==> src/rtl/pmod_input_pkg.sv <==
// Shared constants and types for the button/switch input scanner.
package pmod_input_pkg;
    localparam int N_BTN = 4;
    localparam int N_SW  = 4;
    localparam int N_CH  = N_BTN + N_SW;

    typedef enum logic [1:0] {IDLE, DELAY, REPEAT} rep_state_t;
endpackage

==> src/rtl/debounce_ch.sv <==
// One input channel: 2-flop synchronizer, tick-sampled debounce, registered edge pulses.
module debounce_ch #(
    parameter int DEB_N = 4
) (
    input  logic clk_i,
    input  logic rst_i,
    input  logic tick,
    input  logic raw,
    output logic level,
    output logic rise,
    output logic fall,
    output logic rise_nxt,
    output logic fall_nxt
);
    localparam int CW = $clog2(DEB_N + 1);
    localparam logic [CW-1:0] CNT_LAST = CW'(DEB_N - 1);

    logic          s1, s2;
    logic [CW-1:0] cnt;
    logic          accept;

    always_ff @(posedge clk_i or posedge rst_i) begin
        if (rst_i) begin
            s1 <= 1'b0;
            s2 <= 1'b0;
        end else begin
            s1 <= raw;
            s2 <= s1;
        end
    end

    // rise_nxt/fall_nxt let the repeat FSM act on the same edge that flips level
    assign accept   = tick && (s2 != level) && (cnt == CNT_LAST);
    assign rise_nxt = accept && s2;
    assign fall_nxt = accept && !s2;

    always_ff @(posedge clk_i or posedge rst_i) begin
        if (rst_i) begin
            level <= 1'b0;
            cnt   <= '0;
            rise  <= 1'b0;
            fall  <= 1'b0;
        end else begin
            rise <= rise_nxt;
            fall <= fall_nxt;
            if (tick) begin
                if (s2 == level) begin
                    cnt <= '0;
                end else if (cnt == CNT_LAST) begin
                    level <= s2;
                    cnt   <= '0;
                end else begin
                    cnt <= cnt + 1'b1;
                end
            end
        end
    end
endmodule

==> src/rtl/pmod_input_scan.sv <==
// Button/switch front end: sample-tick divider, 8 debounce channels, per-button auto-repeat.
module pmod_input_scan import pmod_input_pkg::*; #(
    parameter int TICK_W    = 16,
    parameter int DEB_N     = 4,
    parameter int REP_DELAY = 32,
    parameter int REP_RATE  = 8
) (
    input  logic             clk_i,
    input  logic             rst_i,
    input  logic [N_BTN-1:0] buttons_i,
    input  logic [N_SW-1:0]  switches_i,
    output logic [N_BTN-1:0] btn_level_o,
    output logic [N_BTN-1:0] btn_press_o,
    output logic [N_BTN-1:0] btn_release_o,
    output logic [N_BTN-1:0] btn_repeat_o,
    output logic [N_SW-1:0]  sw_level_o,
    output logic [N_SW-1:0]  sw_change_o,
    output logic             tick_o
);
    localparam int RMAX = (REP_DELAY > REP_RATE) ? REP_DELAY : REP_RATE;
    localparam int RW   = $clog2(RMAX + 1);
    localparam logic [RW-1:0] DLY_LAST  = RW'(REP_DELAY - 1);
    localparam logic [RW-1:0] RATE_LAST = RW'(REP_RATE - 1);

    logic [TICK_W-1:0] div;
    logic              tick;
    logic [N_CH-1:0]   raw, level, rise, fall, rise_nxt, fall_nxt;
    logic              unused_sw_nxt;

    always_ff @(posedge clk_i or posedge rst_i) begin
        if (rst_i) div <= '0;
        else       div <= div + 1'b1;
    end

    assign tick   = &div;
    assign tick_o = tick;
    assign raw    = {switches_i, buttons_i};

    for (genvar g = 0; g < N_CH; g++) begin : g_ch
        debounce_ch #(.DEB_N(DEB_N)) u_ch (
            .clk_i    (clk_i),
            .rst_i    (rst_i),
            .tick     (tick),
            .raw      (raw[g]),
            .level    (level[g]),
            .rise     (rise[g]),
            .fall     (fall[g]),
            .rise_nxt (rise_nxt[g]),
            .fall_nxt (fall_nxt[g])
        );
    end

    assign btn_level_o   = level[N_BTN-1:0];
    assign btn_press_o   = rise[N_BTN-1:0];
    assign btn_release_o = fall[N_BTN-1:0];
    assign sw_level_o    = level[N_CH-1:N_BTN];
    assign sw_change_o   = rise[N_CH-1:N_BTN] | fall[N_CH-1:N_BTN];
    assign unused_sw_nxt = ^{rise_nxt[N_CH-1:N_BTN], fall_nxt[N_CH-1:N_BTN]};

    for (genvar b = 0; b < N_BTN; b++) begin : g_rep
        rep_state_t    state, state_n;
        logic [RW-1:0] cnt, cnt_n;
        logic          rep, rep_n;

        always_comb begin
            state_n = state;
            cnt_n   = cnt;
            rep_n   = 1'b0;
            case (state)
                IDLE: if (rise_nxt[b]) begin
                    state_n = DELAY;
                    cnt_n   = '0;
                    rep_n   = 1'b1;
                end
                DELAY: if (tick) begin
                    if (cnt == DLY_LAST) begin
                        state_n = REPEAT;
                        cnt_n   = '0;
                        rep_n   = 1'b1;
                    end else begin
                        cnt_n = cnt + 1'b1;
                    end
                end
                REPEAT: if (tick) begin
                    if (cnt == RATE_LAST) begin
                        cnt_n = '0;
                        rep_n = 1'b1;
                    end else begin
                        cnt_n = cnt + 1'b1;
                    end
                end
                default: begin
                    state_n = IDLE;
                    cnt_n   = '0;
                end
            endcase
            // a release on the expiry tick suppresses that repeat
            if (fall_nxt[b]) begin
                state_n = IDLE;
                cnt_n   = '0;
                rep_n   = 1'b0;
            end
        end

        always_ff @(posedge clk_i or posedge rst_i) begin
            if (rst_i) begin
                state <= IDLE;
                cnt   <= '0;
                rep   <= 1'b0;
            end else begin
                state <= state_n;
                cnt   <= cnt_n;
                rep   <= rep_n;
            end
        end

        assign btn_repeat_o[b] = rep;
    end
endmodule

==> config.mk <==
export PLATFORM = ihp-sg13g2
export DESIGN_NAME = pmod_input_scan
export DESIGN_NICKNAME = d
export VERILOG_FILES = /design/src/rtl/pmod_input_pkg.sv /design/src/rtl/debounce_ch.sv /design/src/rtl/pmod_input_scan.sv
export SDC_FILE = /design/constraint.sdc
export NUM_CORES = 1
export LEC_CHECK = 0
export BUFFER_PORTS_ARGS = -buffer_cell sg13g2_buf_2
export CORE_UTILIZATION = 45
export CTS_CLUSTER_SIZE = 7
export DETAILED_ROUTE_END_ITERATION = 10
export GPL_ROUTABILITY_DRIVEN = 0
export GPL_TIMING_DRIVEN = 0
export PLACE_DENSITY = 0.62
export SYNTH_ARGS = -nofsm -noshare
export SYNTH_HDL_FRONTEND = slang
export SYNTH_SLANG_ARGS = --single-unit
==> constraint.sdc <==
create_clock -name clk_i -period 2.9 [get_ports clk_i]
set_input_delay 0.145 -clock clk_i [delete_from_list [all_inputs] [get_ports clk_i]]
set_output_delay 0.145 -clock clk_i [all_outputs]
set_load 0.005 [all_outputs]
# Word level (Yosys, flattened, before mapping)
# Index checks and enable logic that the tools add are counted.
dict set report word_totals {
  ff_bits 116
  latchBits 0
  ram_bits 0
  rom_bits 0
  in_bits 10
  output_inout_bits 25
  wordCells 296
  n_memories 0
}
dict set report classes {
  n_addsub 13
  mul 0
  div_mod_pow 0
  n_lt_le_gt_ge 0
  eq_ne 60
  shifts 0
  mux 92
  bitwise_logic 9
  reduce_logical 61
}
# op n
set ops {}
lappend ops {{two-way mux 6 bit} 24}
lappend ops {{AND reduction 18 bit} 8}
lappend ops {{case mux 6 bit (3 select lines)} 4}
lappend ops {{two-way mux 3 bit} 16}
lappend ops {{inequality test 3 x 1 -> 1 bit (second input constant)} 12}
lappend ops {{logical AND 1 bit} 32}
lappend ops {{two-way mux 2 bit} 16}
lappend ops {{adder 3 x 1 -> 3 bit (second input constant)} 8}
lappend ops {{adder 6 x 1 -> 6 bit (second input constant)} 4}
lappend ops {{== test 3 x 2 -> 1 bit (second input constant)} 8}
lappend ops {{== test 6 x 3 -> 1 bit (second input constant)} 4}
lappend ops {{== test 6 x 5 -> 1 bit (second input constant)} 4}
lappend ops {{two-way mux 1 bit} 24}
lappend ops {{case mux 2 bit (3 select lines)} 4}
lappend ops {{adder 16 x 1 -> 16 bit (second input constant)} 1}
lappend ops {{AND reduction 16 bit} 1}
lappend ops {{AND reduction 4 bit} 4}
lappend ops {{inequality test 3 x 2 -> 1 bit (second input constant)} 4}
lappend ops {{case mux 1 bit (3 select lines)} 4}
lappend ops {{AND reduction 3 bit} 4}
lappend ops {{== test 1 bit} 8}
lappend ops {{== test 2 x 1 -> 1 bit (second input constant)} 4}
lappend ops {{== test 2 bit (second input constant)} 4}
lappend ops {{logical NOT 1 bit} 8}
lappend ops {{other kinds (5)} 25}

# Depth between registers and ports, before layout
# Gate-level depths: netlist of the first run.
dict set report depth {
  depth_word 7
  ltp_mapped 9
  mapped_depth_nobuf 6
}

# By module
# A second synthesis of the first run with hierarchy kept.
dict set report unflattened {
  cells_unflattened 523
  area_unflattened_um2 9801.3
}
# mod n_inst cells_each area_per_inst_um2 seq_area_each_um2
set by_module_without_submodules {}
lappend by_module_without_submodules {pmod_input_scan 1 339 5403.2 2547.4}
lappend by_module_without_submodules {debounce_ch 8 23 549.8 391.9}

# Least setup slack after synthesis of the first run
# Ideal clock, no wire load.
dict set report synth_timing {
  kind {register -> register}
  from {reg div[0]}
  to {reg g_ch[4].u_ch.level}
  setup_ns 0.122
  arrival_ns 1.208
  required_time_ns 2.778
  path_slack_ns 1.570
  path_stages_with_launch 8
  path_buffers 3
  synth_period_minus_slack_ns 1.330
  path_cell_list {dfrbpq_1 > buf_8 > nand4_1 > or4_2 > buf_4 > buf_4 > nor3_1 > mux2_1}
}
dict set report synth_between {
  elab_chain_cells 1
}
# item line_no
set synth_rtl {}
lappend synth_rtl {{start: declaration} pmod_input_scan.sv:25} ;# logic [TICK_W-1:0] div;
lappend synth_rtl {{start signal: assignment} pmod_input_scan.sv:32} ;# else div <= div + 1'b1;
lappend synth_rtl {{AND reduction 18 bit (no line)} --}
lappend synth_rtl {{end signal: assignment} debounce_ch.sv:39} ;# level <= 1'b0;
lappend synth_rtl {{end signal: assignment} debounce_ch.sv:50} ;# level <= s2;
lappend synth_rtl {{end: declaration} debounce_ch.sv:9} ;# output logic level,
# Every way passes these cells.
# A chain may end at the register's enable or synchronous reset.

# Final worst setup path of the first run
dict set report layout_timing {
  from {reg div[0]}
  to {reg g_rep[0].state[0]}
}
dict set report layout_between {
  elab_chain_cells 6
  word_cells_on_any_way 11
  cone_classes {eq/ne: 4; mux: 1; reduce/logical: 6}
}
# item line_no
set layout_rtl {}
lappend layout_rtl {{AND reduction 16 bit (*)} pmod_input_scan.sv:35} ;# assign tick = &div;
lappend layout_rtl {{logical AND 1 bit (2 in series)} debounce_ch.sv:33} ;# assign accept = tick && (s2 != level) && (cnt == CNT_LAST);
lappend layout_rtl {{logical AND 1 bit (on tied branches)} {debounce_ch.sv:35, debounce_ch.sv:34}}
lappend layout_rtl {{inequality test 3 x 1 -> 1 bit (no line) (tied with other cells)} --}
lappend layout_rtl {{AND reduction 4 bit (no line)} --}
lappend layout_rtl {{end signal: assignment} pmod_input_scan.sv:111} ;# state <= state_n;
lappend layout_rtl {{end: declaration} pmod_input_scan.sv:61} ;# rep_state_t state, state_n;
# Mark *: on every way between the ends. The rest lies on a longest branch, timed or not.

==> results.toml, run 1 <==
[setup_path]
r2r_slack_ns = 0.51
end_kind = "flip-flop"
cp-start-kind = "flip-flop"
worstPathArrival_ns = 2.62
crit_type = "flip-flop to flip-flop"
worst-path-max-fanout = 8
cp.required_ns = 3.13

[logic_synthesis]
synth_cells = 591
yosys_warnings = 1
synthXorXnorAreaFrac = 0.0339
ys_seq_elements = 116
synth-main-ff-cell = "dfrbpq_1"
synthSimpleGateAreaFrac = 0.226
synth_nets = 601
synth.avg_cell_area_um2 = 17.4
synth_most_common_cell = "dfrbpq_1"
synthMuxAreaShare = 0.0194
synth.top_cell.area_share = 0.553
ys_seq_area_frac = 0.553
yosys.area.top_type = "dfrbpq_1"
synth_cell_type_count = 35
netlist_area_um2 = 10300
synth_comb_area_leader = "simple AND/OR/NAND/NOR gates"
synth-compound-area-share = 0.106
netlist_top_cells_count = "dfrbpq_1 (116), o21ai_1 (69), nand2_1 (44), buf_1 (38), inv_1 (31)"
synth.area.top_cells = "dfrbpq_1 (55%), o21ai_1 (6.1%), nand2_1 (3.1%)"

[timing]
period_share = 0.824
drv_fanout = 1
hold_viol_final = 0
max_freq_mhz = 418
setup_viol = 0
rsz0062_at_grt = "no"
hold_slack_ns = 0.190
tightest_slew_ns = 0.391
relSlewSlack = 0.844
fin_skew_ns = 0.0119
maxSlewViolCount = 0
min_period_ns = 2.39

[status]
violations = "max-fanout violations"
status = "finished, violations left"

[clocking]
cts_setup_buffers = 0
cts_root_buf = "buf_8"
cts_buffers = 49
cts.path.max_buffers = 3
path_clk_slew_ns = 0.02
cts_tree = "done"
clkLatencyLatePin_ns = 0.37
htreeDepth = 5
clock-sinks = 116

[finish]
final_nets = 723
drive_above_1_share = 0.159
final_core_util = 0.563
syn2layout_area_growth_pct = 21.6
fin_area_um2 = 12500
finalNonFillerCells = 723
diodes = 0

[hold_path]
hold_path.class = "flip-flop to flip-flop"

[placement]
portBuffers = 34
dpl.cell_count = 654
hpwl_um = 12800
place_area_um2 = 10800

[global_routing]
grt_max_degree = 17
grt_pass1_wl_um = 29600
grt_usage = 0.0742
antenna_found_initial = 0
grt_pass1_vias = 4686
overflow = 0

[job]
cap_violations = 0

[route]
ant_nets = 0
dr.pass1.iters = 4
wl_metal2_um = 9450
vias_per_cell = 6.34
vias = 4587
wl_metal3_um = 7900
drc_errors = 0
drt_wl_total_um = 18100
drt_iter0_drc = 265
metal4_length_um = 729
wl_per_cell_um = 25.0

[floorplanning]
dieArea_um2 = 34700
core_um2 = 22200
ios = 35
nWellTaps = 0
die_width_um = 186
initial_core_util = 0.463
row_count = 39
die_h_um = 186

[pwr]
ir_worst_vdd_uv = 7400
fin_total_pwr_mw = 4.49
p_leak_nw = 693
pwr_density_cell_nw_per_um2 = 360
worst paths after layout:
path / startpoint / end / cells after the start
setup / recovery: div[0]$_DFF_PP0_ / g_rep[0].state[0]$_DFFE_PP0P_ / 11
hold / removal: g_ch[5].u_ch.s1$_DFF_PP0_ / g_ch[5].u_ch.s2$_DFF_PP0_ / 0
setup reg to reg: div[0]$_DFF_PP0_ / g_rep[0].state[0]$_DFFE_PP0P_ / 11
hold reg to reg: g_ch[5].u_ch.s1$_DFF_PP0_ / g_ch[5].u_ch.s2$_DFF_PP0_ / 0
max in group asynchronous: rst_i / g_ch[0].u_ch.cnt[1]$_DFFE_PP0P_ / 5
min in group asynchronous: rst_i / div[5]$_DFF_PP0_ / 3
critical path: stages, from the launching register on:
cell      delay (ns)
dfrbpq_1        0.18
buf_8           0.08
nand4_1         0.25
nor4_2          0.38
buf_8           0.16
buf_1           0.24
buf_8           0.15
buf_1           0.20
buf_8           0.13
buf_1           0.26
a21oi_2         0.11
nor3_1          0.11
routing by layer:
layer | global-route usage | part of all wire
Metal2 | 0.186 | 0.52
Metal3 | 0.117 | 0.44
Metal4 | 0.000775 | 0.040
Metal5 | 0 | 0
kinds of logic (layout without fill, tap and decap cells):
| kind of cell | after synthesis | count (layout) |
|---|---|---|
| AO/OA/AOI/OAI | 114 | 114 |
| AND/OR/NAND/NOR | 245 | 245 |
| XOR/XNOR | 24 | 24 |
| flip-flops | 116 | 116 |
| multiplexers | 11 | 11 |
| buffers and inverters | 81 | 213 |
area by class of cell:
| cell class | count | area (um2) |
|---|---|---|
| clock buffer | 49 | 1500 |
| inverter | 31 | 169 |
| multi-input combinational | 394 | 3960 |
| timing repair buffer | 71 | 650 |
| clock inverter | 12 | 65.3 |
| fill | 1192 | 9720 |
| sequential | 116 | 5680 |
| buffer | 50 | 470 |
cell usage in the layout (no fill, tap or decap), types with 3 or more instances in the layout:
cell	netlist	layout
a21oi_1	30	30
a21oi_2	3	3
a221oi_1	3	3
a22oi_1	7	7
and2_1	6	6
and3_1	6	6
and4_1	4	4
buf_1	38	67
buf_16	0	16
buf_2	3	37
buf_4	5	5
buf_8	4	37
dfrbpq_1	116	116
dlygate4sd3_1	0	8
inv_1	31	43
mux2_1	11	11
nand2_1	44	44
nand2_2	10	10
nand2b_1	30	30
nand3_1	20	20
nand3b_1	9	9
nand4_1	17	17
nor2_1	26	26
nor2b_1	12	12
nor3_1	24	24
nor4_1	17	17
nor4_2	3	3
o21ai_1	69	69
or2_1	10	10
xnor2_1	16	16
xor2_1	8	8
where the power goes:
group | switching (mW) | internal [mW]
logic | 0.0305 | 0.0178
clock network | 0.633 | 1.64
registers | 0.00353 | 2.17
total | 0.667 | 3.83
sequential cells by signal (all words and copies together), names as in the netlist:
signal           count
g_ch.u_ch.cnt       24
g_rep.cnt           24
div                 16
g_ch.u_ch.fall       8
g_ch.u_ch.level      8
g_ch.u_ch.rise       8
g_ch.u_ch.s1         8
g_ch.u_ch.s2         8
g_rep.state          8
g_rep.rep            4
through the flow:
stage                     TNS (ns)  setup WS, ns
final                            0         0.510
after global routing             0         0.212
after CTS                        0         0.401
after detailed placement         0         0.418
after global placement      -24.94        -0.255
after floorplan                  0         0.558
timing repair:
action / 4_1_cts / 5_1_grt
setup endpoints to repair: 0 / 0
gates resized for setup: 0 / 0
hold buffers: 8 / 0
endpoints found under the hold margin: 8 / 0
Power figures use the tool's default switching activity.
==> run 2, diff against run 1 <==
--- a/config.mk
+++ b/config.mk
@@ -5,6 +5,7 @@
 export SDC_FILE = /design/constraint.sdc
 export NUM_CORES = 1
 export LEC_CHECK = 0
+export ABC_AREA = 1
 export BUFFER_PORTS_ARGS = -buffer_cell sg13g2_buf_2
 export CORE_UTILIZATION = 45
 export CTS_CLUSTER_SIZE = 7
==> constraint.sdc (replaced) <==
create_clock -name clk_i -period 2.28 [get_ports clk_i]
set_input_delay 0.114 -clock clk_i [delete_from_list [all_inputs] [get_ports clk_i]]
set_output_delay 0.114 -clock clk_i [all_outputs]
set_load 0.005 [all_outputs]
==> run 2 against run 1 <==
Against the previous run:
- the run still ends with max-fanout violations unresolved
- global-route usage down 0.81 points
- clock power up 27%
- hold slack worse by 0.024 ns
- design area down 2.4%
- routed wire length down 14%
- non-clock buffer count up 22
- final cell count up 3.6%
- register-to-register slack worse by 0.30 ns
- clock skew about the same
- clock-buffer cell count unchanged
- sequential share of layout area up 1.2 points
- critical path depth up 2
- critical endpoint is now tick_o
==> results.toml, run 2 <==
[setup_path]
end_kind = "primary output"
cp-start-kind = "flip-flop"
r2r_slack_ns = 0.21
worst_r2r_endpoint = "g_rep[1].cnt[5]$_DFFE_PP0P_"
reg2regPathDepth = 16
worstPathArrival_ns = 1.96
crit_type = "flip-flop to primary output"
cp.required_ns = 2.17
r2r_start = "div[1]$_DFF_PP0_"
worst-path-max-fanout = 6

[timing]
hold_viol_final = 0
relSlewSlack = 0.906
period_share = 0.911
hold_slack_ns = 0.166
max_freq_mhz = 482
setup_viol = 0
maxSlewViolCount = 0
fin_skew_ns = 0.0117
min_period_ns = 2.08
drv_fanout = 1
tightest_slew_ns = 0.237

[global_routing]
grt_max_degree = 17
overflow = 0
grt_pass1_wl_um = 25600
grt_usage = 0.0661
antenna_found_initial = 0
grt_pass1_vias = 4270

[finish]
fin_area_um2 = 12200
drive_above_1_share = 0.178
syn2layout_area_growth_pct = 27.7
largest_registers = "g_ch.u_ch.cnt: 24 flops, g_rep.cnt: 24 flops, div: 16 flops"
final_common_cell = "dfrbpq_1"
finalNonFillerCells = 749
diodes = 0
final_core_util = 0.586
final_nets = 749
nFillCells = 1087
final_cell_mix = "dfrbpq_1 (113), inv_1 (93), buf_1 (82)"
ff_latch_area_um2 = 5690
multiInputGateArea_um2 = 3140

[status]
status = "finished, violations left"
violations = "max-fanout violations"

[logic_synthesis]
synth_most_common_cell = "dfrbpq_1"
synth_nets = 585
netlist_top_cells_count = "dfrbpq_1 (116), inv_1 (84), nand2_1 (76), nor2_1 (71), a21oi_1 (35)"
ys_seq_elements = 116
yosys.area.top_type = "dfrbpq_1"
synth_cells = 575
synth.top_cell.area_share = 0.595
synth.avg_cell_area_um2 = 16.6
synth_cell_type_count = 29
ys_seq_area_frac = 0.595
netlist_area_um2 = 9550
synth.area.top_cells = "dfrbpq_1 (59%), nand2_1 (5.8%), nor2_1 (5.4%)"
synth-main-ff-cell = "dfrbpq_1"
yosys_warnings = 1

[floorplanning]
nWellTaps = 0
initial_core_util = 0.459
die_width_um = 181
core_um2 = 20800
die_h_um = 181
dieArea_um2 = 32600
row_count = 38
ios = 35

[pwr]
clkPwrFrac = 0.507
pwr_density_cell_nw_per_um2 = 468
p_switching_mw = 0.845
ir_worst_vdd_uv = 10000
p_leak_nw = 626
p_sw_frac = 0.148
pwr-share-comb = 0.010
p_int_mw = 4.87
pwr-share-seq = 0.483

[clocking]
clock-sinks = 116
cts.path.max_buffers = 3
cts_root_buf = "buf_8"
clkLatencyLatePin_ns = 0.37
htreeDepth = 5
cts_tree = "done"
path_clk_slew_ns = 0.02
cts_buffers = 49

[route]
wl_per_cell_um = 20.7
wl_metal3_um = 6580
drc_errors = 0
drt_iter0_drc = 174
ant_nets = 0
wl_metal2_um = 8520
drt_wl_total_um = 15500
metal4_length_um = 406
dr.pass1.iters = 5
vias_per_cell = 5.67
vias = 4247

[placement]
hpwl_um = 10300
portBuffers = 34
dpl.cell_count = 635
place_area_um2 = 10100

[job]
cap_violations = 0

[hold_path]
hold_path.class = "input port to async pin"
[run 2: what timing repair did]
action,in CTS,in global routing
setup buffers,26,23
pin swaps,5,11
endpoints found under the setup margin,61,59
hold endpoints to repair,8,0
hold buffers,8,0
gates resized for setup,3,21
[run 2: how the worst max path moves through the flow]
stage | cells after the start | slack [ns] | endpoint | start
finish | 13 | 0.20 | tick_o | div[1]$_DFF_PP0_
global route | 17 | -0.05 | g_rep[2].cnt[3]$_DFFE_PP0P_ | div[1]$_DFF_PP0_
CTS | 24 | 0.01 | div[13]$_DFF_PP0_ | div[0]$_DFF_PP0_
global placement | 11 | -0.005 | g_rep[1].rep$_DFF_PP0_ | div[0]$_DFF_PP0_
floorplan | 13 | 0.38 | g_rep[0].cnt[0]$_DFFE_PP0P_ | div[0]$_DFF_PP0_
detailed placement | 14 | -0.44 | g_ch[2].u_ch.cnt[1]$_DFFE_PP0P_ | div[0]$_DFF_PP0_
[run 2: logic make-up after synthesis]
| logic type | after synthesis | share of synthesized area |
|---|---|---|
| and+or+nand+nor | 246 | 0.216 |
| DFF | 116 | 0.595 |
| buffers and inverters | 116 | 0.0779 |
| AOI/OAI and AO/OA | 74 | 0.0764 |
| xor gates and xnor gates | 23 | 0.0350 |
[run 2: area by class of cell]
class                      instances  area share
inverter                          86      0.0397
clock inverter                    12     0.00536
timing repair buffer             113      0.0846
multi-input combinational        343       0.258
clock buffer                      49       0.123
buffer                            30      0.0231
sequential                       116       0.466
[run 2: stage by stage]
step / worst slack [ns] / setup TNS (ns) / power [mW]
finish: 0.203 / 0 / 5.71
floorplan: 0.379 / 0 / 2.81
global route: -0.0495 / -0.487 / 5.86
global placement: -0.00489 / -0.00489 / 2.82
detailed placement: -0.441 / -12.63 / 2.83
CTS: 0.00958 / 0 / 5.74
[run 2: per-layer routing]
| layer | vias up | GRT usage | share of wire |
|---|---|---|---|
| Metal1 | 2251 | - | - |
| Metal2 | 1894 | 0.169 | 0.55 |
| Metal3 | 94 | 0.101 | 0.42 |
| Metal4 | 8 | 0.00246 | 0.026 |
| Metal5 | - | 0 | 0.0017 |
[run 2: worst max-delay path, stage by stage (launching register included)]
cell and delay [ns]:
dfrbpq_2 0.18, nand2_2 0.07, nor3_2 0.10, nand4_1 0.17
nor3_2 0.11, nand4_1 0.16, buf_1 0.11, nor3_2 0.13
nand2_2 0.10, nor2b_2 0.13, buf_8 0.12, buf_16 0.07
buf_8 0.07, buf_2 0.07
[run 2: power groups by stage]
stage          sequential, mW  combinational (mW)  clock [mW]
2_1_floorplan            2.78              0.0261           0
3_3_place_gp             2.79              0.0383           0
3_5_place_dp             2.78              0.0484           0
4_1_cts                  2.76              0.0571        2.92
5_1_grt                  2.76              0.0627        3.03
6_report                 2.76              0.0560        2.89
==> run 3, diff against run 2 <==
--- a/config.mk
+++ b/config.mk
@@ -13,6 +13,7 @@
 export GPL_ROUTABILITY_DRIVEN = 0
 export GPL_TIMING_DRIVEN = 0
 export PLACE_DENSITY = 0.62
+export REMOVE_ABC_BUFFERS = 1
 export SYNTH_ARGS = -nofsm -noshare
 export SYNTH_HDL_FRONTEND = slang
 export SYNTH_SLANG_ARGS = --single-unit
==> constraint.sdc (replaced) <==
create_clock -name clk_i -period 2.3 [get_ports clk_i]
set_input_delay 0.115 -clock clk_i [delete_from_list [all_inputs] [get_ports clk_i]]
set_output_delay 0.115 -clock clk_i [all_outputs]
set_load 0.005 [all_outputs]
==> run 3 against run 2 <==
Against the previous run:
- the flow still finishes with violations (max-fanout violations)
- setup slack got worse by 0.13 ns
- clock power barely moved
- die area stayed put
- register-to-register slack worse by 0.14 ns
- clock-buffer cell count unchanged
- final cell count shrank 5.6%
- design area fell by 3.6%
- total power down 0.97%
- non-clock buffer count fell by 42
- hold slack better by 0.023 ns
- critical path type is now flip-flop to flip-flop
- largest power group unchanged
==> results.toml, run 3 (synthesis gave the netlist of run 2 again) <==
[clocking]
cts_buffers = 49
cts_tree = "done"
clkLatencyLatePin_ns = 0.36
clock-sinks = 116
htreeDepth = 5
cts.path.max_buffers = 3
path_clk_slew_ns = 0.02
cts_root_buf = "buf_8"

[pwr]
pwr_density_cell_nw_per_um2 = 481
fin_total_pwr_mw = 5.66
p_leak_nw = 644
ir_worst_vdd_uv = 21600

[placement]
portBuffers = 34
place_ws_ns = -0.392
hpwl_um = 10200
place_area_um2 = 9830

[timing]
relSlewSlack = 0.897
max_freq_mhz = 449
setup_viol = 0
fin_skew_ns = 0.00720
tightest_slew_ns = 0.258
min_period_ns = 2.23
timing.final.ws_setup_ns = 0.0706
drv_fanout = 1
hold_viol_final = 0
maxSlewViolCount = 0
period_share = 0.969

[hold_path]
hold_path.class = "flip-flop to flip-flop"

[floorplanning]
row_count = 38
core_um2 = 20800
die_width_um = 181
dieArea_um2 = 32600
initial_core_util = 0.459
nWellTaps = 0
ios = 35
die_h_um = 181

[route]
drt_wl_total_um = 14800
drt_iter0_drc = 183
vias = 4049
vias_per_cell = 5.73
dr.pass1.iters = 4
metal4_length_um = 271
wl_metal2_um = 8140
ant_nets = 0
wl_metal3_um = 6430
wl_per_cell_um = 21.0
drc_errors = 0

[setup_path]
cp.required_ns = 2.54
worst-path-max-fanout = 5
cp_common_cell = "buf_1"
r2r_slack_ns = 0.07
crit_chain = "nand2_2, nor3_2, nand4_1, nor3_2, nand4_1, buf_1, buf_1, buf_1, buf_1, buf_1, buf_1, buf_1, buf_1, buf_1, buf_1, buf_1, buf_1, buf_1, buf_1, o21ai_1, nor2b_1"
slowest_stage = "dfrbpq_1"
cp_slowest_stage_delay_ns = 0.20
crit_type = "flip-flop to flip-flop"
end_kind = "flip-flop"
critPathBufInv = 14
path_delay_family = "buffers and inverters"
worstPathArrival_ns = 2.47
cp-start-kind = "flip-flop"

[finish]
final_core_util = 0.565
drive_above_1_share = 0.163
final_common_cell = "dfrbpq_1"
fin_area_um2 = 11800
syn2layout_area_growth_pct = 23.2
largest_registers = "g_ch.u_ch.cnt: 24 flops, g_rep.cnt: 24 flops, div: 16 flops"
final_nets = 707
diodes = 0
final_cell_mix = "dfrbpq_1 (115), inv_1 (96), nand2_1 (76)"

[global_routing]
grt_max_degree = 17
grt_usage = 0.0626
overflow = 0
grt_pass1_vias = 4100
antenna_found_initial = 0
grt_pass1_wl_um = 24500

[job]
cap_violations = 0

[status]
status = "finished, violations left"
violations = "max-fanout violations"
-- run 3: through the flow --
stage	setup TNS, ns	std cells	hold WS, ns
6_report	0	707	0.189
5_1_grt	-0.283	707	0.182
4_1_cts	0	687	0.186
3_5_place_dp	-9.02	612	0.184
3_3_place_gp	-132.23	579	0.184
2_1_floorplan	-4.94	545	0.147
-- run 3: repair_timing --
action / CTS / global route
endpoints found under the hold margin: 8 / 0
setup endpoints to repair: 55 / 36
hold buffers: 8 / 0
pin swaps: 5 / 10
resized for setup: 2 / 5
setup buffers: 6 / 22
-- run 3: area by class of cell --
| class | count | area (um2) |
|---|---|---|
| timing repair buffer | 101 | 905 |
| fill | 1122 | 9060 |
| inverter | 86 | 479 |
| clock buffer | 49 | 1500 |
| multi-input combinational | 343 | 3120 |
| sequential | 116 | 5680 |
| clock inverter | 12 | 65.3 |
-- run 3: power by group --
part | internal, mW | switching, mW
combinational | 0.0201 | 0.0346
clock | 2.07 | 0.792
sequential | 2.73 | 0.00507
-- run 3: worst register-to-register path, stage delays in order, from the launching register on --
cell and delay [ns]:
dfrbpq_1 0.20, nand2_2 0.08, nor3_2 0.15, nand4_1 0.17, nor3_2 0.12, nand4_1 0.18, buf_1 0.12, buf_1 0.07
buf_1 0.07, buf_1 0.06, buf_1 0.07, buf_1 0.07, buf_1 0.07, buf_1 0.06, buf_1 0.07, buf_1 0.06
buf_1 0.07, buf_1 0.06, buf_1 0.06, buf_1 0.09, o21ai_1 0.09, nor2b_1 0.11
-- run 3: path summary, 6_finish.rpt --
kind,from,endpoint,cells after the start
max in group asynchronous,rst_i,g_ch[0].u_ch.fall$_DFF_PP0_,5
min reg2reg,g_ch[1].u_ch.s1$_DFF_PP0_,g_ch[1].u_ch.s2$_DFF_PP0_,0
max,div[1]$_DFF_PP0_,div[13]$_DFF_PP0_,21
max reg2reg,div[1]$_DFF_PP0_,div[13]$_DFF_PP0_,21
min in group asynchronous,rst_i,g_ch[7].u_ch.rise$_DFF_PP0_,4
min,g_ch[1].u_ch.s1$_DFF_PP0_,g_ch[1].u_ch.s2$_DFF_PP0_,0
-- run 3: layer usage --
metal / share of wire / up-vias / track usage
Metal1: - / 2168 / -
Metal2: 0.55 / 1813 / 0.157
Metal3: 0.43 / 68 / 0.0988
Metal4: 0.018 / 0 / 0.000820
Metal5: 0 / - / 0
